File: config.mk
export PLATFORM = ihp-sg13g2
export DESIGN_NAME = auth_game_ctrl_flat
export DESIGN_NICKNAME = d
export VERILOG_FILES = /design/src/rtl/auth_game_ctrl_if.sv /design/src/rtl/auth_game_ctrl.sv /design/src/flat_wrapper.sv
export SDC_FILE = /design/constraint.sdc
export NUM_CORES = 1
export LEC_CHECK = 0
export BUFFER_PORTS_ARGS = -buffer_cell sg13g2_buf_4
export CELL_PAD_IN_SITES_DETAIL_PLACEMENT = 1
export CELL_PAD_IN_SITES_GLOBAL_PLACEMENT = 1
export CORE_AREA = 20 20 83 86
export DETAILED_ROUTE_END_ITERATION = 8
export DIE_AREA = 0 0 103 106
export MAX_ROUTING_LAYER = Metal4
export PLACE_DENSITY = 0.76
export SLEW_MARGIN = 15
export SYNTH_ARGS = -nofsm -noshare
export SYNTH_HDL_FRONTEND = slang
export SYNTH_SLANG_ARGS = --single-unit
File: constraint.sdc
create_clock -name clk -period 0.9 [get_ports clk]
set_input_delay 0.18 -clock clk [delete_from_list [all_inputs] [get_ports clk]]
set_output_delay 0.18 -clock clk [all_outputs]
set_load 0.005 [all_outputs]
File: src/rtl/auth_game_ctrl_if.sv
`timescale 1ns/1ps
`default_nettype none
// ============================================================================
// Module   : auth_game_ctrl_if
// Brief    : Handshake bundle between the keypad/game side and auth_game_ctrl.
// Revision : 1.0 - initial release
// ============================================================================
interface auth_game_ctrl_if #(
    parameter int DIGIT_W = 4,
    parameter int USER_W  = 1
);
    logic               Password_Enter;
    logic [DIGIT_W-1:0] Password;
    logic [USER_W-1:0]  User_Sel;
    logic               Logout;
    logic               Load_P1_In;
    logic               RNG_Gen_In;
    logic               DigitTime_Out;
    logic               Logged_In;
    logic               Logged_Out;
    logic               Auth_Fail;
    logic               Locked;
    logic               Load_P1_Out;
    logic               RNG_Gen_Out;
    logic               Timer_enable;
    logic               Timer_reconfig;

    modport master (
        output Password_Enter, Password, User_Sel, Logout,
               Load_P1_In, RNG_Gen_In, DigitTime_Out,
        input  Logged_In, Logged_Out, Auth_Fail, Locked,
               Load_P1_Out, RNG_Gen_Out, Timer_enable, Timer_reconfig
    );

    modport slave (
        input  Password_Enter, Password, User_Sel, Logout,
               Load_P1_In, RNG_Gen_In, DigitTime_Out,
        output Logged_In, Logged_Out, Auth_Fail, Locked,
               Load_P1_Out, RNG_Gen_Out, Timer_enable, Timer_reconfig
    );
endinterface
`default_nettype wire

File: src/rtl/auth_game_ctrl.sv
`timescale 1ns/1ps
`default_nettype none
// ============================================================================
// Module   : auth_game_ctrl
// Brief    : Multi-user streaming password check gating player-load/RNG and
//            the digit timer. Define AUTH_LOCKOUT_EN for failed-attempt lockout.
// Revision : 1.0 - initial release
// ============================================================================
module auth_game_ctrl #(
    parameter int DIGIT_W     = 4,
    parameter int N_DIGITS    = 4,
    parameter int N_USERS     = 2,
    parameter logic [N_USERS*N_DIGITS*DIGIT_W-1:0] PSWD_INIT = 32'h5A3C_1234,
    parameter int MAX_FAIL    = 3,
    parameter int LOCK_CYCLES = 16
) (
    input  logic            clk,
    input  logic            rst,
    auth_game_ctrl_if.slave io
);
    localparam int c_CODE_W = N_DIGITS * DIGIT_W;
    localparam int c_USER_W = (N_USERS > 1) ? $clog2(N_USERS) : 1;
    localparam int c_CNT_W  = $clog2(N_DIGITS + 1);
    localparam logic [c_CNT_W-1:0] c_LAST_DIGIT = c_CNT_W'(N_DIGITS - 1);

    typedef enum logic [2:0] {
        S_IDLE   = 3'd0,
        S_ENTRY  = 3'd1,
        S_CHECK  = 3'd2,
        S_LOGGED = 3'd3,
        S_LOCKED = 3'd4
    } state_t;

    state_t              r_state, w_state_nxt;
    logic [c_CNT_W-1:0]  r_count, w_count_nxt;
    logic                r_mismatch, w_mismatch_nxt;
    logic [c_USER_W-1:0] r_user, w_user_nxt;
    logic                w_fail_evt, w_reconfig_nxt, w_in_session;
    logic                r_logged_in, r_logged_out, r_auth_fail;
    logic                r_load_p1, r_rng_gen, r_timer_en, r_timer_reconfig;

    logic [c_USER_W-1:0] w_cur_user;
    logic [c_CNT_W-1:0]  w_cur_idx;
    logic                w_user_ok, w_digit_bad;
    logic [DIGIT_W-1:0]  w_exp_digit;

    // Nothing to build for legal parameters; keeps the lockout knobs referenced in every build.
    if (N_DIGITS < 1 || N_USERS < 1 || MAX_FAIL < 1 || LOCK_CYCLES < 1) begin : g_bad_cfg
    end

`ifdef AUTH_LOCKOUT_EN
    localparam int c_FAIL_W = $clog2(MAX_FAIL + 1);
    localparam int c_LOCK_W = (LOCK_CYCLES > 1) ? $clog2(LOCK_CYCLES) : 1;
    logic [c_FAIL_W-1:0] r_fail_cnt, w_fail_cnt_nxt;
    logic [c_LOCK_W-1:0] r_lock_cnt, w_lock_cnt_nxt;
    logic                r_locked;
`endif

    // The first digit is compared against the live User_Sel; later ones use the latched slot.
    always_comb begin
        w_cur_user  = (r_state == S_IDLE) ? io.User_Sel : r_user;
        w_cur_idx   = (r_state == S_ENTRY) ? r_count : '0;
        w_user_ok   = (int'(w_cur_user) < N_USERS);
        w_exp_digit = PSWD_INIT[(w_user_ok ? int'(w_cur_user) : 0) * c_CODE_W
                                + (N_DIGITS - 1 - int'(w_cur_idx)) * DIGIT_W +: DIGIT_W];
        w_digit_bad = !w_user_ok || (io.Password != w_exp_digit);
    end

    assign w_in_session = (r_state == S_LOGGED) && !io.Logout;

    always_comb begin
        w_state_nxt    = r_state;
        w_count_nxt    = r_count;
        w_mismatch_nxt = r_mismatch;
        w_user_nxt     = r_user;
        w_fail_evt     = 1'b0;
        w_reconfig_nxt = 1'b0;
`ifdef AUTH_LOCKOUT_EN
        w_fail_cnt_nxt = r_fail_cnt;
        w_lock_cnt_nxt = r_lock_cnt;
`endif
        case (r_state)
            S_IDLE: begin
                if (io.Password_Enter) begin
                    w_user_nxt     = io.User_Sel;
                    w_mismatch_nxt = w_digit_bad;
                    w_count_nxt    = c_CNT_W'(1);
                    w_reconfig_nxt = 1'b1;
                    w_state_nxt    = (N_DIGITS == 1) ? S_CHECK : S_ENTRY;
                end
            end
            S_ENTRY: begin
                if (io.DigitTime_Out) begin
                    w_fail_evt = 1'b1;
                end else if (io.Password_Enter) begin
                    w_mismatch_nxt = r_mismatch | w_digit_bad;
                    w_count_nxt    = r_count + 1'b1;
                    w_reconfig_nxt = 1'b1;
                    if (r_count == c_LAST_DIGIT) begin
                        w_state_nxt = S_CHECK;
                    end
                end
            end
            S_CHECK: begin
                w_count_nxt    = '0;
                w_mismatch_nxt = 1'b0;
                if (r_mismatch) begin
                    w_fail_evt = 1'b1;
                end else begin
                    w_state_nxt = S_LOGGED;
`ifdef AUTH_LOCKOUT_EN
                    w_fail_cnt_nxt = '0;
`endif
                end
            end
            S_LOGGED: begin
                if (io.Logout) begin
                    w_state_nxt = S_IDLE;
                end
            end
`ifdef AUTH_LOCKOUT_EN
            S_LOCKED: begin
                if (r_lock_cnt == c_LOCK_W'(LOCK_CYCLES - 1)) begin
                    w_state_nxt    = S_IDLE;
                    w_lock_cnt_nxt = '0;
                    w_fail_cnt_nxt = '0;
                end else begin
                    w_lock_cnt_nxt = r_lock_cnt + 1'b1;
                end
            end
`endif
            default: w_state_nxt = S_IDLE;
        endcase

        // A timeout and a bad code share the same rejection path.
        if (w_fail_evt) begin
            w_count_nxt    = '0;
            w_mismatch_nxt = 1'b0;
            w_state_nxt    = S_IDLE;
`ifdef AUTH_LOCKOUT_EN
            if (r_fail_cnt >= c_FAIL_W'(MAX_FAIL - 1)) begin
                w_fail_cnt_nxt = c_FAIL_W'(MAX_FAIL);
                w_lock_cnt_nxt = '0;
                w_state_nxt    = S_LOCKED;
            end else begin
                w_fail_cnt_nxt = r_fail_cnt + 1'b1;
            end
`endif
        end
    end

    always_ff @(posedge clk or posedge rst) begin
        if (rst) begin
            r_state          <= S_IDLE;
            r_count          <= '0;
            r_mismatch       <= 1'b0;
            r_user           <= '0;
            r_logged_in      <= 1'b0;
            r_logged_out     <= 1'b1;
            r_auth_fail      <= 1'b0;
            r_load_p1        <= 1'b0;
            r_rng_gen        <= 1'b0;
            r_timer_en       <= 1'b0;
            r_timer_reconfig <= 1'b0;
        end else begin
            r_state          <= w_state_nxt;
            r_count          <= w_count_nxt;
            r_mismatch       <= w_mismatch_nxt;
            r_user           <= w_user_nxt;
            r_logged_in      <= w_in_session;
            r_logged_out     <= !w_in_session;
            r_auth_fail      <= w_fail_evt;
            r_load_p1        <= io.Load_P1_In && w_in_session;
            r_rng_gen        <= io.RNG_Gen_In && w_in_session;
            r_timer_en       <= (w_state_nxt == S_ENTRY);
            r_timer_reconfig <= w_reconfig_nxt;
        end
    end

`ifdef AUTH_LOCKOUT_EN
    always_ff @(posedge clk or posedge rst) begin
        if (rst) begin
            r_fail_cnt <= '0;
            r_lock_cnt <= '0;
            r_locked   <= 1'b0;
        end else begin
            r_fail_cnt <= w_fail_cnt_nxt;
            r_lock_cnt <= w_lock_cnt_nxt;
            r_locked   <= (w_state_nxt == S_LOCKED);
        end
    end
    assign io.Locked = r_locked;
`else
    assign io.Locked = 1'b0;
`endif

    assign io.Logged_In      = r_logged_in;
    assign io.Logged_Out     = r_logged_out;
    assign io.Auth_Fail      = r_auth_fail;
    assign io.Load_P1_Out    = r_load_p1;
    assign io.RNG_Gen_Out    = r_rng_gen;
    assign io.Timer_enable   = r_timer_en;
    assign io.Timer_reconfig = r_timer_reconfig;
endmodule
`default_nettype wire

File: src/flat_wrapper.sv
// flat-port wrapper written by rule: the top's interface ports become plain ports
module auth_game_ctrl_flat 
#(
    parameter int DIGIT_W     = 4,
    parameter int N_DIGITS    = 4,
    parameter int N_USERS     = 2,
    parameter logic [N_USERS*N_DIGITS*DIGIT_W-1:0] PSWD_INIT = 32'h5A3C_1234,
    parameter int MAX_FAIL    = 3,
    parameter int LOCK_CYCLES = 16
)
  (clk, rst, io_Password_Enter, io_Password, io_User_Sel, io_Logout, io_Load_P1_In, io_RNG_Gen_In, io_DigitTime_Out, io_Logged_In, io_Logged_Out, io_Auth_Fail, io_Locked, io_Load_P1_Out, io_RNG_Gen_Out, io_Timer_enable, io_Timer_reconfig);
  auth_game_ctrl_if #(.DIGIT_W(DIGIT_W), .USER_W(1)) io_i ();
  input  logic clk;
  input  logic rst;
  input wire logic [$bits(io_i.Password_Enter)-1:0] io_Password_Enter;
  input wire logic [$bits(io_i.Password)-1:0] io_Password;
  input wire logic [$bits(io_i.User_Sel)-1:0] io_User_Sel;
  input wire logic [$bits(io_i.Logout)-1:0] io_Logout;
  input wire logic [$bits(io_i.Load_P1_In)-1:0] io_Load_P1_In;
  input wire logic [$bits(io_i.RNG_Gen_In)-1:0] io_RNG_Gen_In;
  input wire logic [$bits(io_i.DigitTime_Out)-1:0] io_DigitTime_Out;
  output wire logic [$bits(io_i.Logged_In)-1:0] io_Logged_In;
  output wire logic [$bits(io_i.Logged_Out)-1:0] io_Logged_Out;
  output wire logic [$bits(io_i.Auth_Fail)-1:0] io_Auth_Fail;
  output wire logic [$bits(io_i.Locked)-1:0] io_Locked;
  output wire logic [$bits(io_i.Load_P1_Out)-1:0] io_Load_P1_Out;
  output wire logic [$bits(io_i.RNG_Gen_Out)-1:0] io_RNG_Gen_Out;
  output wire logic [$bits(io_i.Timer_enable)-1:0] io_Timer_enable;
  output wire logic [$bits(io_i.Timer_reconfig)-1:0] io_Timer_reconfig;
  assign io_i.Password_Enter = io_Password_Enter;
  assign io_i.Password = io_Password;
  assign io_i.User_Sel = io_User_Sel;
  assign io_i.Logout = io_Logout;
  assign io_i.Load_P1_In = io_Load_P1_In;
  assign io_i.RNG_Gen_In = io_RNG_Gen_In;
  assign io_i.DigitTime_Out = io_DigitTime_Out;
  assign io_Logged_In = io_i.Logged_In;
  assign io_Logged_Out = io_i.Logged_Out;
  assign io_Auth_Fail = io_i.Auth_Fail;
  assign io_Locked = io_i.Locked;
  assign io_Load_P1_Out = io_i.Load_P1_Out;
  assign io_RNG_Gen_Out = io_i.RNG_Gen_Out;
  assign io_Timer_enable = io_i.Timer_enable;
  assign io_Timer_reconfig = io_i.Timer_reconfig;
  auth_game_ctrl #(.DIGIT_W(DIGIT_W), .N_DIGITS(N_DIGITS), .N_USERS(N_USERS), .PSWD_INIT(PSWD_INIT), .MAX_FAIL(MAX_FAIL), .LOCK_CYCLES(LOCK_CYCLES)) u_core (.clk(clk), .rst(rst), .io(io_i));
endmodule
==> impl_summary.log, run 1 <==
[metrics] run status: finished, violations left
[metrics] violated checks: setup timing
[metrics] DRT antenna net count: 0
[metrics] nature of the critical path endpoint: flip-flop
[metrics] vias after detailed routing: just over 800
[metrics] number of nets produced by synthesis: 104
[metrics] synthesized instance count: 92
[metrics] diode insertion count for antenna repair: 0
[metrics] Cell Area, Synth: 0.00142 mm^2
[metrics] net switching fraction of the power: 0.296
[metrics] count of pins on the block boundary: 20
[metrics] Metal3 layer wire length in the routed design: 1.34 mm
[metrics] Synth Area per Inst: 15.4 um^2
[metrics] count of distinct cell types in the synthesized netlist: 27
[metrics] cell-internal power: 1620 uW
[metrics] Port Buffers: 18
[metrics] cell row count: 16
[metrics] total global-route track usage: 0.0702
[metrics] VDD IR-drop max: 12800 uV
[metrics] max reg flops: 3
[metrics] worst slew slack as a fraction of its limit: 0.940
[metrics] Setup WS post-layout: -0.0643 ns
[metrics] dpl hpwl: between 2 and 3 mm
[metrics] TritonCTS clock tree: done
[metrics] CTS Root Cell: sg13g2_buf_2
[metrics] registers with the most flip-flops: u_core.r_count: 3 flops, u_core.r_state: 2 flops
[metrics] buffer depth of the longest clock path: 2
[metrics] Clock transition at path regs: 0.08 ns
[metrics] final critical-path required period: 0.964 ns
[metrics] insertion delay of the later-clocked pin in the worst-skew pair: about 0.18 ns
[metrics] global-route congestion overflow total: 0
[metrics] sequential fraction of design power: 0.504
[metrics] clock buffer count from CTS: 3
[metrics] required time reported for the critical path endpoint: 0.95 ns
[metrics] total count of hold-check failures in the final report: 0
[metrics] portion of the clock cycle consumed by the worst path in the final layout: 1.07
[metrics] switching power of the nets: roughly 680 uW
[metrics] leakage component of the power: 0.109 uW
[metrics] overall die width: roughly 100 um
[metrics] total length of routed Metal4 wires: between 20 and 30 um
[metrics] count of unresolved DRC violations after routing: 0
[metrics] register ranked first by flip-flop count: u_core.r_count
[metrics] post-route clock skew: between 0.002 and 0.0025 ns
[metrics] H-tree lvl count: 1
[metrics] post-synthesis sequential area ratio: 0.485
[metrics] routability cong.: roughly 0.60
[metrics] overall power consumption: roughly 2300 uW
[metrics] First-pass DRT Iterations: 4
[metrics] setup repair after global routing missed its margin: true
[metrics] average wire per cell in the routed design: 26.6 um
[metrics] class of the tightest hold or removal check: in2reg
[metrics] Worst EP arrival: approximately 1 ns
[metrics] power per standard cell area: 1170 mW/mm^2
[metrics] minimum setup slack after placement: -0.0837 ns
[metrics] global-route wire length before repair: a little under 6 mm
[metrics] Total Die Area: 0.0109 mm^2
[metrics] clock sink total: 14
[metrics] routed vias/inst: 5.74
[metrics] drt first-iter violations: 53
[metrics] category of the critical setup timing path: reg2reg
[metrics] Yosys warnings: 1
[metrics] area growth from synthesis to layout: 39.2%
[metrics] total number of tap cells: 0
[metrics] Maximum Capacitance Violations: 0
[metrics] fraction of power consumed by the clock network: 0.091
[metrics] starting utilization of the core area: 0.375
[metrics] antenna violations before repair: 0
[metrics] share of total power in combinational logic: 0.406
[metrics] core footprint: ~0.0038 mm^2
[metrics] Worst Path Max Fanout: 5
[metrics] pins over their fanout limit: 0
[metrics] WL final: between 3 and 4 mm
[metrics] number of global-route vias before repair: approximately 840
[metrics] Die Span Y: around 110 um
[metrics] maximum number of pins on one net before global-route repair: 9
[metrics] post-route cell area: between 0.0015 and 0.002 mm^2
[metrics] final net count: 154
[metrics] highest achievable clock rate: slightly above 1 GHz
[metrics] Worst Setup Start Kind: flip-flop
[metrics] wire length on Metal2: around 2.4 mm
[metrics] share of post-route cells with drive strength above 1: 0.333
[metrics] transition time at the pin with the least slew margin: 0.151 ns
[metrics] max-slew violation total from the final report: 0
[metrics] post-route setup TNS: -0.0643 ns
[metrics] number of register bits inferred by synthesis: 14
[metrics] final count of negative-setup-slack endpoints: 1
[metrics] area of placed instances: around 0.0018 mm^2
-- critical path: stages (launching register included) --
cell	delay, ns
sg13g2_dfrbpq_2	0.23
sg13g2_nor2b_2	0.14
sg13g2_nand4_1	0.18
sg13g2_nand3_1	0.10
sg13g2_xnor2_1	0.08
sg13g2_a221oi_1	0.12
-- final cells by class --
class / instances / area (um^2)
fill: 277 / 1800
sequential: 14 / 697
multi-input combinational: 63 / 655
timing repair buffer: 48 / 513
inverter: 11 / 63.5
clock buffer: 4 / 34.5
tie: 1 / 7.26
-- power groups by stage --
stage / clock, uW / sequential [uW] / combinational (uW)
2_1_floorplan: 0 / 1150 / 456
3_3_place_gp: 0 / 1160 / 762
3_5_place_dp: 0 / 1170 / 786
4_1_cts: 213 / 1160 / 822
5_1_grt: 233 / 1180 / 1030
6_report: 210 / 1160 / 936
-- cells in the final DEF (no fill, tap or decap) --
master / instances
sg13g2_tielo: 1
sg13g2_nor2_2: 1
sg13g2_a21oi_1: 4
sg13g2_a22oi_1: 5
sg13g2_nor3_2: 1
sg13g2_nor2_1: 7
sg13g2_a221oi_1: 3
sg13g2_dfrbpq_1: 8
sg13g2_or3_1: 1
sg13g2_nor2b_1: 2
sg13g2_a21o_1: 3
sg13g2_nor3_1: 2
sg13g2_nand2_2: 2
sg13g2_nand4_1: 2
sg13g2_nor2b_2: 2
sg13g2_mux2_1: 1
sg13g2_nand3b_1: 1
sg13g2_or3_2: 1
sg13g2_buf_2: 9
sg13g2_nand2b_2: 2
sg13g2_inv_2: 2
sg13g2_nand3_1: 2
sg13g2_xnor2_1: 1
sg13g2_and2_1: 3
sg13g2_inv_1: 9
sg13g2_dfrbpq_2: 6
sg13g2_o21ai_1: 6
sg13g2_buf_4: 19
sg13g2_a21oi_2: 1
sg13g2_buf_1: 23
sg13g2_nand2_1: 7
sg13g2_xor2_1: 1
sg13g2_buf_8: 1
sg13g2_or2_1: 2
-- per-stage QoR --
step	hold WS (ns)	cells	util
6_report	0.140	141	0.522
5_1_grt	0.122	141	0.522
3_3_place_gp	0.332	132	0.487
4_1_cts	0.135	139	0.505
2_1_floorplan	0.253	92	-
3_5_place_dp	0.332	132	0.487
-- final timing paths --
check                                      endpoint  cells after the start  slack (ns)              start
setup reg to reg                  u_core.r_mismatch                      5       -0.06  u_core.r_state[0]
hold / removal                u_core.io.Load_P1_Out                      2        0.14      io_Load_P1_In
min in group asynchronous  u_core.io.Timer_reconfig                      2        0.28                rst
setup / recovery                  u_core.r_mismatch                      5       -0.06  u_core.r_state[0]
max in group asynchronous      u_core.io.Logged_Out                      3        0.44                rst
hold reg to reg                       u_core.r_user                      1        0.36      u_core.r_user
-- synthesized netlist by cell type, drive strengths merged --
cell type / n / area [um^2]
dfrbpq: 14 / 686
inv: 11 / 59.9
nand2: 9 / 65.3
nor2: 8 / 58.1
o21ai: 6 / 54.4
a21oi: 5 / 45.4
a22oi: 5 / 54.2
nor2b: 4 / 43.5
a21o: 3 / 38.1
a221oi: 3 / 43.5
and2: 3 / 27.2
buf: 3 / 36.3
nor3: 3 / 27.2
nand2b: 2 / 23.6
nand3: 2 / 18.1
nand4: 2 / 21.8
or2: 2 / 18.1
or3: 2 / 27.2
mux2: 1 / 18.1
nand3b: 1 / 12.7
tielo: 1 / 7.26
xnor2: 1 / 14.5
xor2: 1 / 14.5
-- kinds of logic (layout without fill, tap and decap cells) --
logic type	count (synthesis)	in the layout	synth area share
AND/OR/NAND/NOR	38	38	0.242
AO/OA/AOI/OAI	22	22	0.167
flip-flops	14	14	0.485
buffers and inverters	14	63	0.0680
XOR/XNOR	2	2	0.0205
other	1	1	0.00513
multiplexers	1	1	0.0128
-- per-layer routing --
layer   track usage  vias up  part of all wire
Metal4            0        0            0.0069
Metal2        0.146      380              0.64
Metal5            -        -                 0
Metal3       0.0665       10              0.36
Metal1            -      420                 -
-- timing repair --
action / CTS / global route
resized for setup: 6 / 12
hold buffers: 0 / 0
pin swaps: 3 / 3
setup buffers: 3 / 2
endpoints found under the setup margin: 7 / 10
No activity file was read; power rests on OpenSTA's default activity.
==> run 2, diff against run 1 <==
--- a/config.mk
+++ b/config.mk
@@ -7,2 +7,3 @@
 export LEC_CHECK = 0
+export ABC_AREA = 1
 export BUFFER_PORTS_ARGS = -buffer_cell sg13g2_buf_4
@@ -10,7 +11,7 @@
 export CELL_PAD_IN_SITES_GLOBAL_PLACEMENT = 1
-export CORE_AREA = 20 20 83 86
+export CORE_MARGIN = 20
+export CORE_UTILIZATION = 36
 export DETAILED_ROUTE_END_ITERATION = 8
-export DIE_AREA = 0 0 103 106
 export MAX_ROUTING_LAYER = Metal4
-export PLACE_DENSITY = 0.76
+export PLACE_DENSITY = 0.77
 export SLEW_MARGIN = 15
==> constraint.sdc (replaced) <==
create_clock -name clk -period 0.9 [get_ports clk]
set_input_delay 0.045 -clock clk [delete_from_list [all_inputs] [get_ports clk]]
set_output_delay 0.045 -clock clk [all_outputs]
set_load 0.02 [all_outputs]
==> run 2 against run 1 <==
  * The run still ends with setup timing unresolved
  * Global-route usage down 0.35 points
  * Combinational power grew 36%
  * Worst hold slack worse by 0.12 ns
  * Register-to-register slack got worse by 0.12 ns
  * Fmax down 11%
  * Synthesized area down 0.38%
  * Critical path depth is 7 higher
  * Utilization rose by 8.6 points
  * Largest cell class is now multi-input combinational cells
==> impl_summary.log, run 2 <==
[metrics] H-tree lvl count: 1 (unchanged)
[metrics] highest achievable clock rate: 0.925 GHz (-11%)
[metrics] predominant post-synthesis flop cell: sg13g2_dfrbpq_1
[metrics] Worst Setup Start Kind: flip-flop
[metrics] final net count: 170 (+10%)
[metrics] share of post-route cells with drive strength above 1: 0.484 (+0.151)
[metrics] maximum number of pins on one net before global-route repair: 9 (unchanged)
[metrics] antenna violations before repair: 0 (unchanged)
[metrics] category of the critical setup timing path: reg2reg
[metrics] setup repair after global routing missed its margin: true
[metrics] total number of tap cells: 0 (unchanged)
[metrics] final-layout worst hold slack: 0.0230 ns (-0.117 ns)
[metrics] synthesized instance count: 99 (+7.6%)
[metrics] pins over their fanout limit: 0 (unchanged)
[metrics] Worst EP arrival: 1.16 ns (+0.15 ns)
[metrics] TritonCTS clock tree: done
[metrics] post-synthesis sequential area ratio: 0.486 (+0.00182)
[metrics] wire length on Metal2: 2.19 mm (-8.2%)
[metrics] leading cell type in the layout, fill and taps excluded: sg13g2_buf_1
[metrics] area share of the largest cell type after synthesis: 0.486 (+0.00182)
[metrics] final core utilization: 0.608 (+0.0861)
[metrics] dpl hpwl: 2.60 mm (-11%)
[metrics] buffer depth of the longest clock path: 2 (unchanged)
[metrics] overall die width: 103 um (-0.41%)
[metrics] nature of the critical path endpoint: flip-flop
[metrics] diode insertion count for antenna repair: 0 (unchanged)
[metrics] cell row count: 15 (-1)
[metrics] Cell Area, Synth: 0.00141 mm^2 (-0.38%)
[metrics] leading cell types in the layout, fill and taps excluded: sg13g2_buf_1, sg13g2_buf_4, sg13g2_nand2_2
[metrics] global-route congestion overflow total: 0 (unchanged)
[metrics] filler instances: 247 (-11%)
[metrics] Total Die Area: 0.0105 mm^2 (-3.6%)
[metrics] sequential cell area: 693 um^2 (-0.52%)
[metrics] total count of hold-check failures in the final report: 0 (unchanged)
[metrics] max-slew violation total from the final report: 0 (unchanged)
[metrics] total area of multi-input combinational cells: 700 um^2 (+6.9%)
[metrics] run status: finished, violations left
[metrics] class of the tightest hold or removal check: in2reg
[metrics] max reg flops: 3 (unchanged)
[metrics] Maximum Capacitance Violations: 0 (unchanged)
[metrics] Yosys warnings: 1 (unchanged)
[metrics] count of pins on the block boundary: 20 (unchanged)
[metrics] First-pass DRT Iterations: 4 (unchanged)
[metrics] count of distinct cell types in the synthesized netlist: 22 (-19%)
[metrics] routed vias/inst: 5.07 (-12%)
[metrics] average wire per cell in the routed design: 22.5 um (-16%)
[metrics] number of cells after detailed placement: 138 (+4.5%)
[metrics] DRT antenna net count: 0 (unchanged)
[metrics] count of unresolved DRC violations after routing: 0 (unchanged)
[metrics] Metal3 layer wire length in the routed design: 1.33 mm (-0.67%)
[metrics] routability cong.: 0.599 (-0.27%)
[metrics] cell types with the highest counts after synthesis: sg13g2_dfrbpq_1, sg13g2_inv_1, sg13g2_nand2_1, sg13g2_nor2_1, sg13g2_nand2_2
[metrics] final count of negative-setup-slack endpoints: 10 (+9)
[metrics] violated checks: setup timing
[metrics] number of global-route vias before repair: 847 (+1.1%)
[metrics] required time reported for the critical path endpoint: 0.98 ns (+0.03 ns)
[metrics] post-route clock skew: 0.0116 ns (+0.00958 ns)
[metrics] final critical-path required period: 1.08 ns (+0.117 ns)
[metrics] number of nets produced by synthesis: 111 (+6.7%)
[metrics] area growth from synthesis to layout: 52.6%
[metrics] Worst Path Max Fanout: 5 (unchanged)
[metrics] portion of the clock cycle consumed by the worst path in the final layout: 1.20 (+0.130)
[metrics] clock sink total: 14 (unchanged)
[metrics] total global-route track usage: 0.0667 (-0.00350)
[metrics] dominant cell type by area after synthesis: sg13g2_dfrbpq_1
[metrics] global-route wire length before repair: 5.65 mm (-4.5%)
[metrics] total length of routed Metal4 wires: 5 um (-81%)
[metrics] vias after detailed routing: 796 (-1.7%)
[metrics] leakage component of the power: 0.0850 uW (-22%)
[metrics] VDD IR-drop max: 11700 uV (-9.1%)
[metrics] drt first-iter violations: 53 (unchanged)
[metrics] Synth Area per Inst: 14.2 um^2 (-7.4%)
[metrics] register ranked first by flip-flop count: u_core.r_count
[metrics] worst slew slack as a fraction of its limit: 0.907 (-0.0333)
[metrics] Setup WS post-layout: -0.181 ns (-0.117 ns)
[metrics] number of register bits inferred by synthesis: 14 (unchanged)
[metrics] Port Buffers: 18 (unchanged)
[metrics] largest cells by area after synthesis: sg13g2_dfrbpq_1, sg13g2_nand2_2, sg13g2_nand2_1
[metrics] transition time at the pin with the least slew margin: 0.234 ns (+0.0835 ns)
[metrics] starting utilization of the core area: 0.398 (+0.0235)
[metrics] Final Instance Count excl. Fillers: 157 (+11%)
[metrics] core footprint: 0.00354 mm^2 (-6.2%)
[metrics] registers with the most flip-flops: u_core.r_count: 3 flops, u_core.r_state: 2 flops
[metrics] Clock transition at path regs: 0.09 ns (about the same)
[metrics] WL final: 3.53 mm (-6.0%)
[metrics] power per standard cell area: 1220 mW/mm^2 (+4.4%)
[metrics] Die Span Y: 103 um (-3.2%)
[metrics] insertion delay of the later-clocked pin in the worst-skew pair: 0.18 ns (about the same)
[metrics] post-route cell area: 0.00215 mm^2 (+9.2%)
[metrics] clock buffer count from CTS: 3 (unchanged)
[metrics] minimum setup slack after placement: -0.191 ns (-0.108 ns)
[metrics] area of placed instances: 0.00184 mm^2 (+0.40%)
[metrics] CTS Root Cell: sg13g2_buf_2
==> run 2: what timing repair did <==
item	CTS	global route
endpoints found under the hold margin	1	0
setup endpoints to repair	11	12
setup buffers	8	7
gates cloned	0	0
gates resized for setup	21	17
pin swaps	8	22
hold buffers	1	0
==> run 2: metal layers <==
layer   track usage  share of wire  vias up
Metal1            -              -      435
Metal2        0.135           0.62      359
Metal4            0         0.0014        0
Metal5            -              0        -
Metal3       0.0654           0.38        2
==> run 2: stage by stage <==
stage	setup TNS, ns	power [uW]
after detailed placement	-0.766	2080
final	-1.02	2630
after CTS	-0.625	2480
after floorplan	-0.0751	1700
after global routing	-1.74	2790
after global placement	-0.581	2040
==> run 2: cell type report <==
cell class	instances	area share
Multi-Input combinational cell	66	0.325
Sequential cell	14	0.322
Clock buffer	4	0.0160
Inverter	17	0.0489
Tie cell	1	0.00337
Timing Repair Buffer	55	0.284
==> run 2: cells by family (layout without fill, tap and decap cells) <==
logic type | Yosys count | in the layout | share of synthesized area
simple gates | 53 | 53 | 0.332
buf+inv | 18 | 76 | 0.0772
flops | 14 | 14 | 0.486
compound gates | 10 | 10 | 0.0656
xor+xnor | 2 | 2 | 0.0206
other cells | 1 | 1 | 0.00515
mux | 1 | 1 | 0.0129
==> run 2: final timing paths <==
kind / endpoint / start / slack, ns / cells after the start
max in group asynchronous: u_core.io.Auth_Fail / rst / 0.52 / 3
worst min-delay path: u_core.io.Load_P1_Out / io_Load_P1_In / 0.02 / 2
min in group asynchronous: u_core.r_count[0] / rst / 0.25 / 2
worst min register to register: u_core.r_user / u_core.r_user / 0.34 / 2
worst max-delay path: u_core.r_mismatch / u_core.r_state[0] / -0.18 / 12
worst max register to register: u_core.r_mismatch / u_core.r_state[0] / -0.18 / 12
==> run 2: power by group <==
group | total (uW) | switching, uW | internal (uW)
clock network | 208 | 128 | 79.6
registers | 1150 | 82.5 | 1070
logic | 1270 | 645 | 622
==> run 2: critical path: stages, from the launching register on <==
cell,delay [ns]
sg13g2_dfrbpq_2,0.23
sg13g2_inv_4,0.04
sg13g2_nor2_2,0.12
sg13g2_inv_2,0.06
sg13g2_nor2_2,0.09
sg13g2_nand2_2,0.07
sg13g2_nand2_2,0.04
sg13g2_nand2_2,0.05
sg13g2_nor2_2,0.05
sg13g2_nor2b_2,0.12
sg13g2_nand2_2,0.06
sg13g2_nand2_2,0.03
sg13g2_nand2_2,0.04
==> run 3, diff against run 2 <==
Settings changed: CORE_AREA set to 20 20 83 86, CORE_MARGIN 20 to unset, CORE_UTILIZATION 36 to unset, CTS_BUF_LIST set to sg13g2_buf_2, DIE_AREA set to 0 0 103 106, PLACE_DENSITY 0.77 to unset, PLACE_DENSITY_LB_ADDON set to 0.1.
==> run 3 against run 2 <==
  * The run still ends with setup timing unresolved
  * Clock skew is 0.010 ns lower
  * Sequential power hardly changed
  * Utilization is 4.5 points lower
  * Via count is 2.3% lower
  * Sequential cell count stayed put
  * Register-to-register slack worse by 0.03 ns
  * Clock power is 3% higher
  * Worst setup slack worse by 0.034 ns
  * First-iteration DRC count is 25% lower
  * Cell area is 1.2% lower
  * Largest cell class is now sequential cells
  * Largest power group unchanged
==> impl_summary.log, run 3 (same netlist as run 2, synthesis figures left out) <==
[metrics] switching power of the nets: 833 uW (-2.6%)
[metrics] total number of tap cells: 0 (unchanged)
[metrics] cell row count: 16 (+1)
[metrics] final critical-path required period: 1.11 ns (+0.0336 ns)
[metrics] vias after detailed routing: 778 (-2.3%)
[metrics] VDD IR-drop max: 8130 uV (-30%)
[metrics] leakage component of the power: 0.101 uW (+19%)
[metrics] total count of hold-check failures in the final report: 0 (unchanged)
[metrics] count of unresolved DRC violations after routing: 0 (unchanged)
[metrics] Die Span Y: 106 um (+3.3%)
[metrics] transition time at the pin with the least slew margin: 0.196 ns (-0.0376 ns)
[metrics] count of pins on the block boundary: 20 (unchanged)
[metrics] run status: finished, violations left
[metrics] pins over their fanout limit: 0 (unchanged)
[metrics] category of the critical setup timing path: reg2reg
[metrics] worst slew slack as a fraction of its limit: 0.922 (+0.0150)
[metrics] post-route setup TNS: -1.12 ns (-0.0981 ns)
[metrics] leading cell type in the layout, fill and taps excluded: sg13g2_buf_1
[metrics] sequential fraction of design power: 0.446 (+0.007)
[metrics] register ranked first by flip-flop count: u_core.r_count
[metrics] filler instances: 269 (+8.9%)
[metrics] peak per-stage delay on the critical path: 0.25 ns (+0.02 ns)
[metrics] max-slew violation total from the final report: 0 (unchanged)
[metrics] WL final: 3.40 mm (-3.6%)
[metrics] worst flop-to-flop path startpoint: u_core.r_state[0]
[metrics] DRT antenna net count: 0 (unchanged)
[metrics] fraction of power consumed by the clock network: 0.083 (+0.004)
[metrics] nature of the critical path endpoint: flip-flop
[metrics] H-tree lvl count: 1 (unchanged)
[metrics] total global-route track usage: 0.0627 (-0.00408)
[metrics] CTS Root Cell: sg13g2_buf_2
[metrics] final core utilization: 0.563 (-0.0447)
[metrics] antenna violations before repair: 0 (unchanged)
[metrics] number of global-route vias before repair: 868 (+2.5%)
[metrics] minimum setup slack after placement: -0.222 ns (-0.0304 ns)
[metrics] Maximum Capacitance Violations: 0 (unchanged)
[metrics] power per standard cell area: 1220 mW/mm^2 (-0.37%)
[metrics] TritonCTS clock tree: done
[metrics] registers with the most flip-flops: u_core.r_count: 3 flops, u_core.r_state: 2 flops
[metrics] Worst EP arrival: 1.19 ns (+0.03 ns)
[metrics] overall power consumption: 2590 uW (-1.5%)
[metrics] most frequent cell on the critical path: sg13g2_nand2_2
[metrics] clock buffer count from CTS: 3 (unchanged)
[metrics] final count of negative-setup-slack endpoints: 9 (-1)
[metrics] post-route cell area: 0.00213 mm^2 (-1.2%)
[metrics] required time reported for the critical path endpoint: 0.97 ns (about the same)
[metrics] Clock transition at path regs: 0.08 ns (about the same)
[metrics] area of placed instances: 0.00186 mm^2 (+0.69%)
[metrics] net switching fraction of the power: 0.322 (-0.00361)
[metrics] overall die width: 103 um (+0.41%)
[metrics] first element of the critical path: u_core.r_state[0]
[metrics] maximum number of pins on one net before global-route repair: 9 (unchanged)
[metrics] Port Buffers: 18 (unchanged)
[metrics] area growth from synthesis to layout: 50.8%
[metrics] global-route wire length before repair: 5.36 mm (-5.2%)
[metrics] max reg flops: 3 (unchanged)
[metrics] startpoint of the tightest hold check path: io_RNG_Gen_In
[metrics] drt first-iter violations: 40 (-25%)
[metrics] routability cong.: 0.600 (+0.25%)
[metrics] cell at the slowest stage of the critical path: sg13g2_dfrbpq_2
[metrics] core footprint: 0.00377 mm^2 (+6.7%)
[metrics] routed vias/inst: 4.92 (-2.9%)
[metrics] Setup WS post-layout: -0.215 ns (-0.0336 ns)
[metrics] starting utilization of the core area: 0.374 (-0.0249)
[metrics] share of post-route cells with drive strength above 1: 0.462 (-0.0221)
[metrics] leading cell types in the layout, fill and taps excluded: sg13g2_buf_1, sg13g2_buf_4, sg13g2_buf_2
[metrics] critical path cell sequence: inv_4, nor2_2, inv_2, nor2_2, nand2_2, nand2_2, nand2_2, nor2_2, nor2b_2, nand2_2, nand2_2, nand2_2
[metrics] global-route congestion overflow total: 0 (unchanged)
[metrics] Worst Path Max Fanout: 5 (unchanged)
[metrics] violated checks: setup timing
[metrics] diode insertion count for antenna repair: 0 (unchanged)
[metrics] share of total power in combinational logic: 0.470 (-0.012)
[metrics] final net count: 171 (+0.59%)
[metrics] Worst Setup Start Kind: flip-flop
[metrics] setup repair after global routing missed its margin: true
[metrics] class of the tightest hold or removal check: in2reg
[metrics] clock sink total: 14 (unchanged)
[metrics] cell-internal power: 1760 uW (-1.0%)
[metrics] highest achievable clock rate: 0.897 GHz (-3.0%)
[metrics] Total Die Area: 0.0109 mm^2 (+3.8%)
[metrics] First-pass DRT Iterations: 4 (unchanged)
[metrics] dpl hpwl: 2.56 mm (-1.4%)
[metrics] buffer depth of the longest clock path: 2 (unchanged)
[metrics] average wire per cell in the routed design: 21.5 um (-4.2%)
[metrics] insertion delay of the later-clocked pin in the worst-skew pair: 0.17 ns (about the same)
[metrics] portion of the clock cycle consumed by the worst path in the final layout: 1.24 (+0.0373)
[metrics] post-route clock skew: 0.00145 ns (-0.0102 ns)
==> run 3: changes by cell type in the layout (fill, tap and decap cells not counted), sizes merged <==
| cell | change |
|---|---|
| buf | +1 |
==> run 3: path summary, 6_finish.rpt <==
path                       slack (ns)  cells past startpoint                      to
setup / recovery                -0.21                     12       u_core.r_mismatch
hold / removal                   0.01                      2   u_core.io.RNG_Gen_Out
setup reg to reg                -0.21                     12       u_core.r_mismatch
hold reg to reg                  0.37                      2       u_core.r_count[1]
max in group asynchronous        0.46                      3       u_core.r_mismatch
min in group asynchronous        0.23                      2  u_core.io.Timer_enable
==> run 3: power groups by stage <==
stage	Sequential [uW]	Clock, uW	Combinational (uW)
floorplan	1180	0	520
global placement	1170	0	899
detailed placement	1180	0	921
CTS	1160	229	1050
global route	1170	238	1340
finish	1160	215	1220
==> run 3: metal layers <==
layer	wire length (um)	up-vias	GRT usage
Metal1	-	438	-
Metal2	2060	334	0.123
Metal3	1310	6	0.0642
Metal4	32	0	0
Metal5	0	-	-
==> run 3: timing repair <==
action / 4_1_cts / 5_1_grt
setup endpoints to repair: 12 / 12
pin swaps: 9 / 12
setup buffers: 8 / 5
hold buffers: 1 / 0
endpoints found under the hold margin: 1 / 0
gates resized for setup: 21 / 14
==> run 3: area by class of cell <==
cell class | count | area [um^2] | area share
Inverter | 17 | 107 | 0.0503
Clock buffer | 4 | 36.3 | 0.0171
Tie cell | 1 | 7.26 | 0.00341
Sequential cell | 14 | 691 | 0.325
Timing Repair Buffer | 56 | 599 | 0.282
Multi-Input combinational cell | 66 | 686 | 0.323
==> run 3: metrics by stage <==
step                      std cells  hold WS, ns
after floorplan                  99        0.134
after global placement          142        0.198
after detailed placement        142        0.200
after CTS                       154     0.000127
after global routing            158      0.00162
final                           158       0.0125
==> run 3: worst max-delay path, delay by kind of cell, from the launching register on <==
| family | cells | cell delay (ns) |
|---|---|---|
| and+or+nand+nor | 10 | 0.66 |
| buffers and inverters | 2 | 0.11 |
| DFF | 1 | 0.25 |
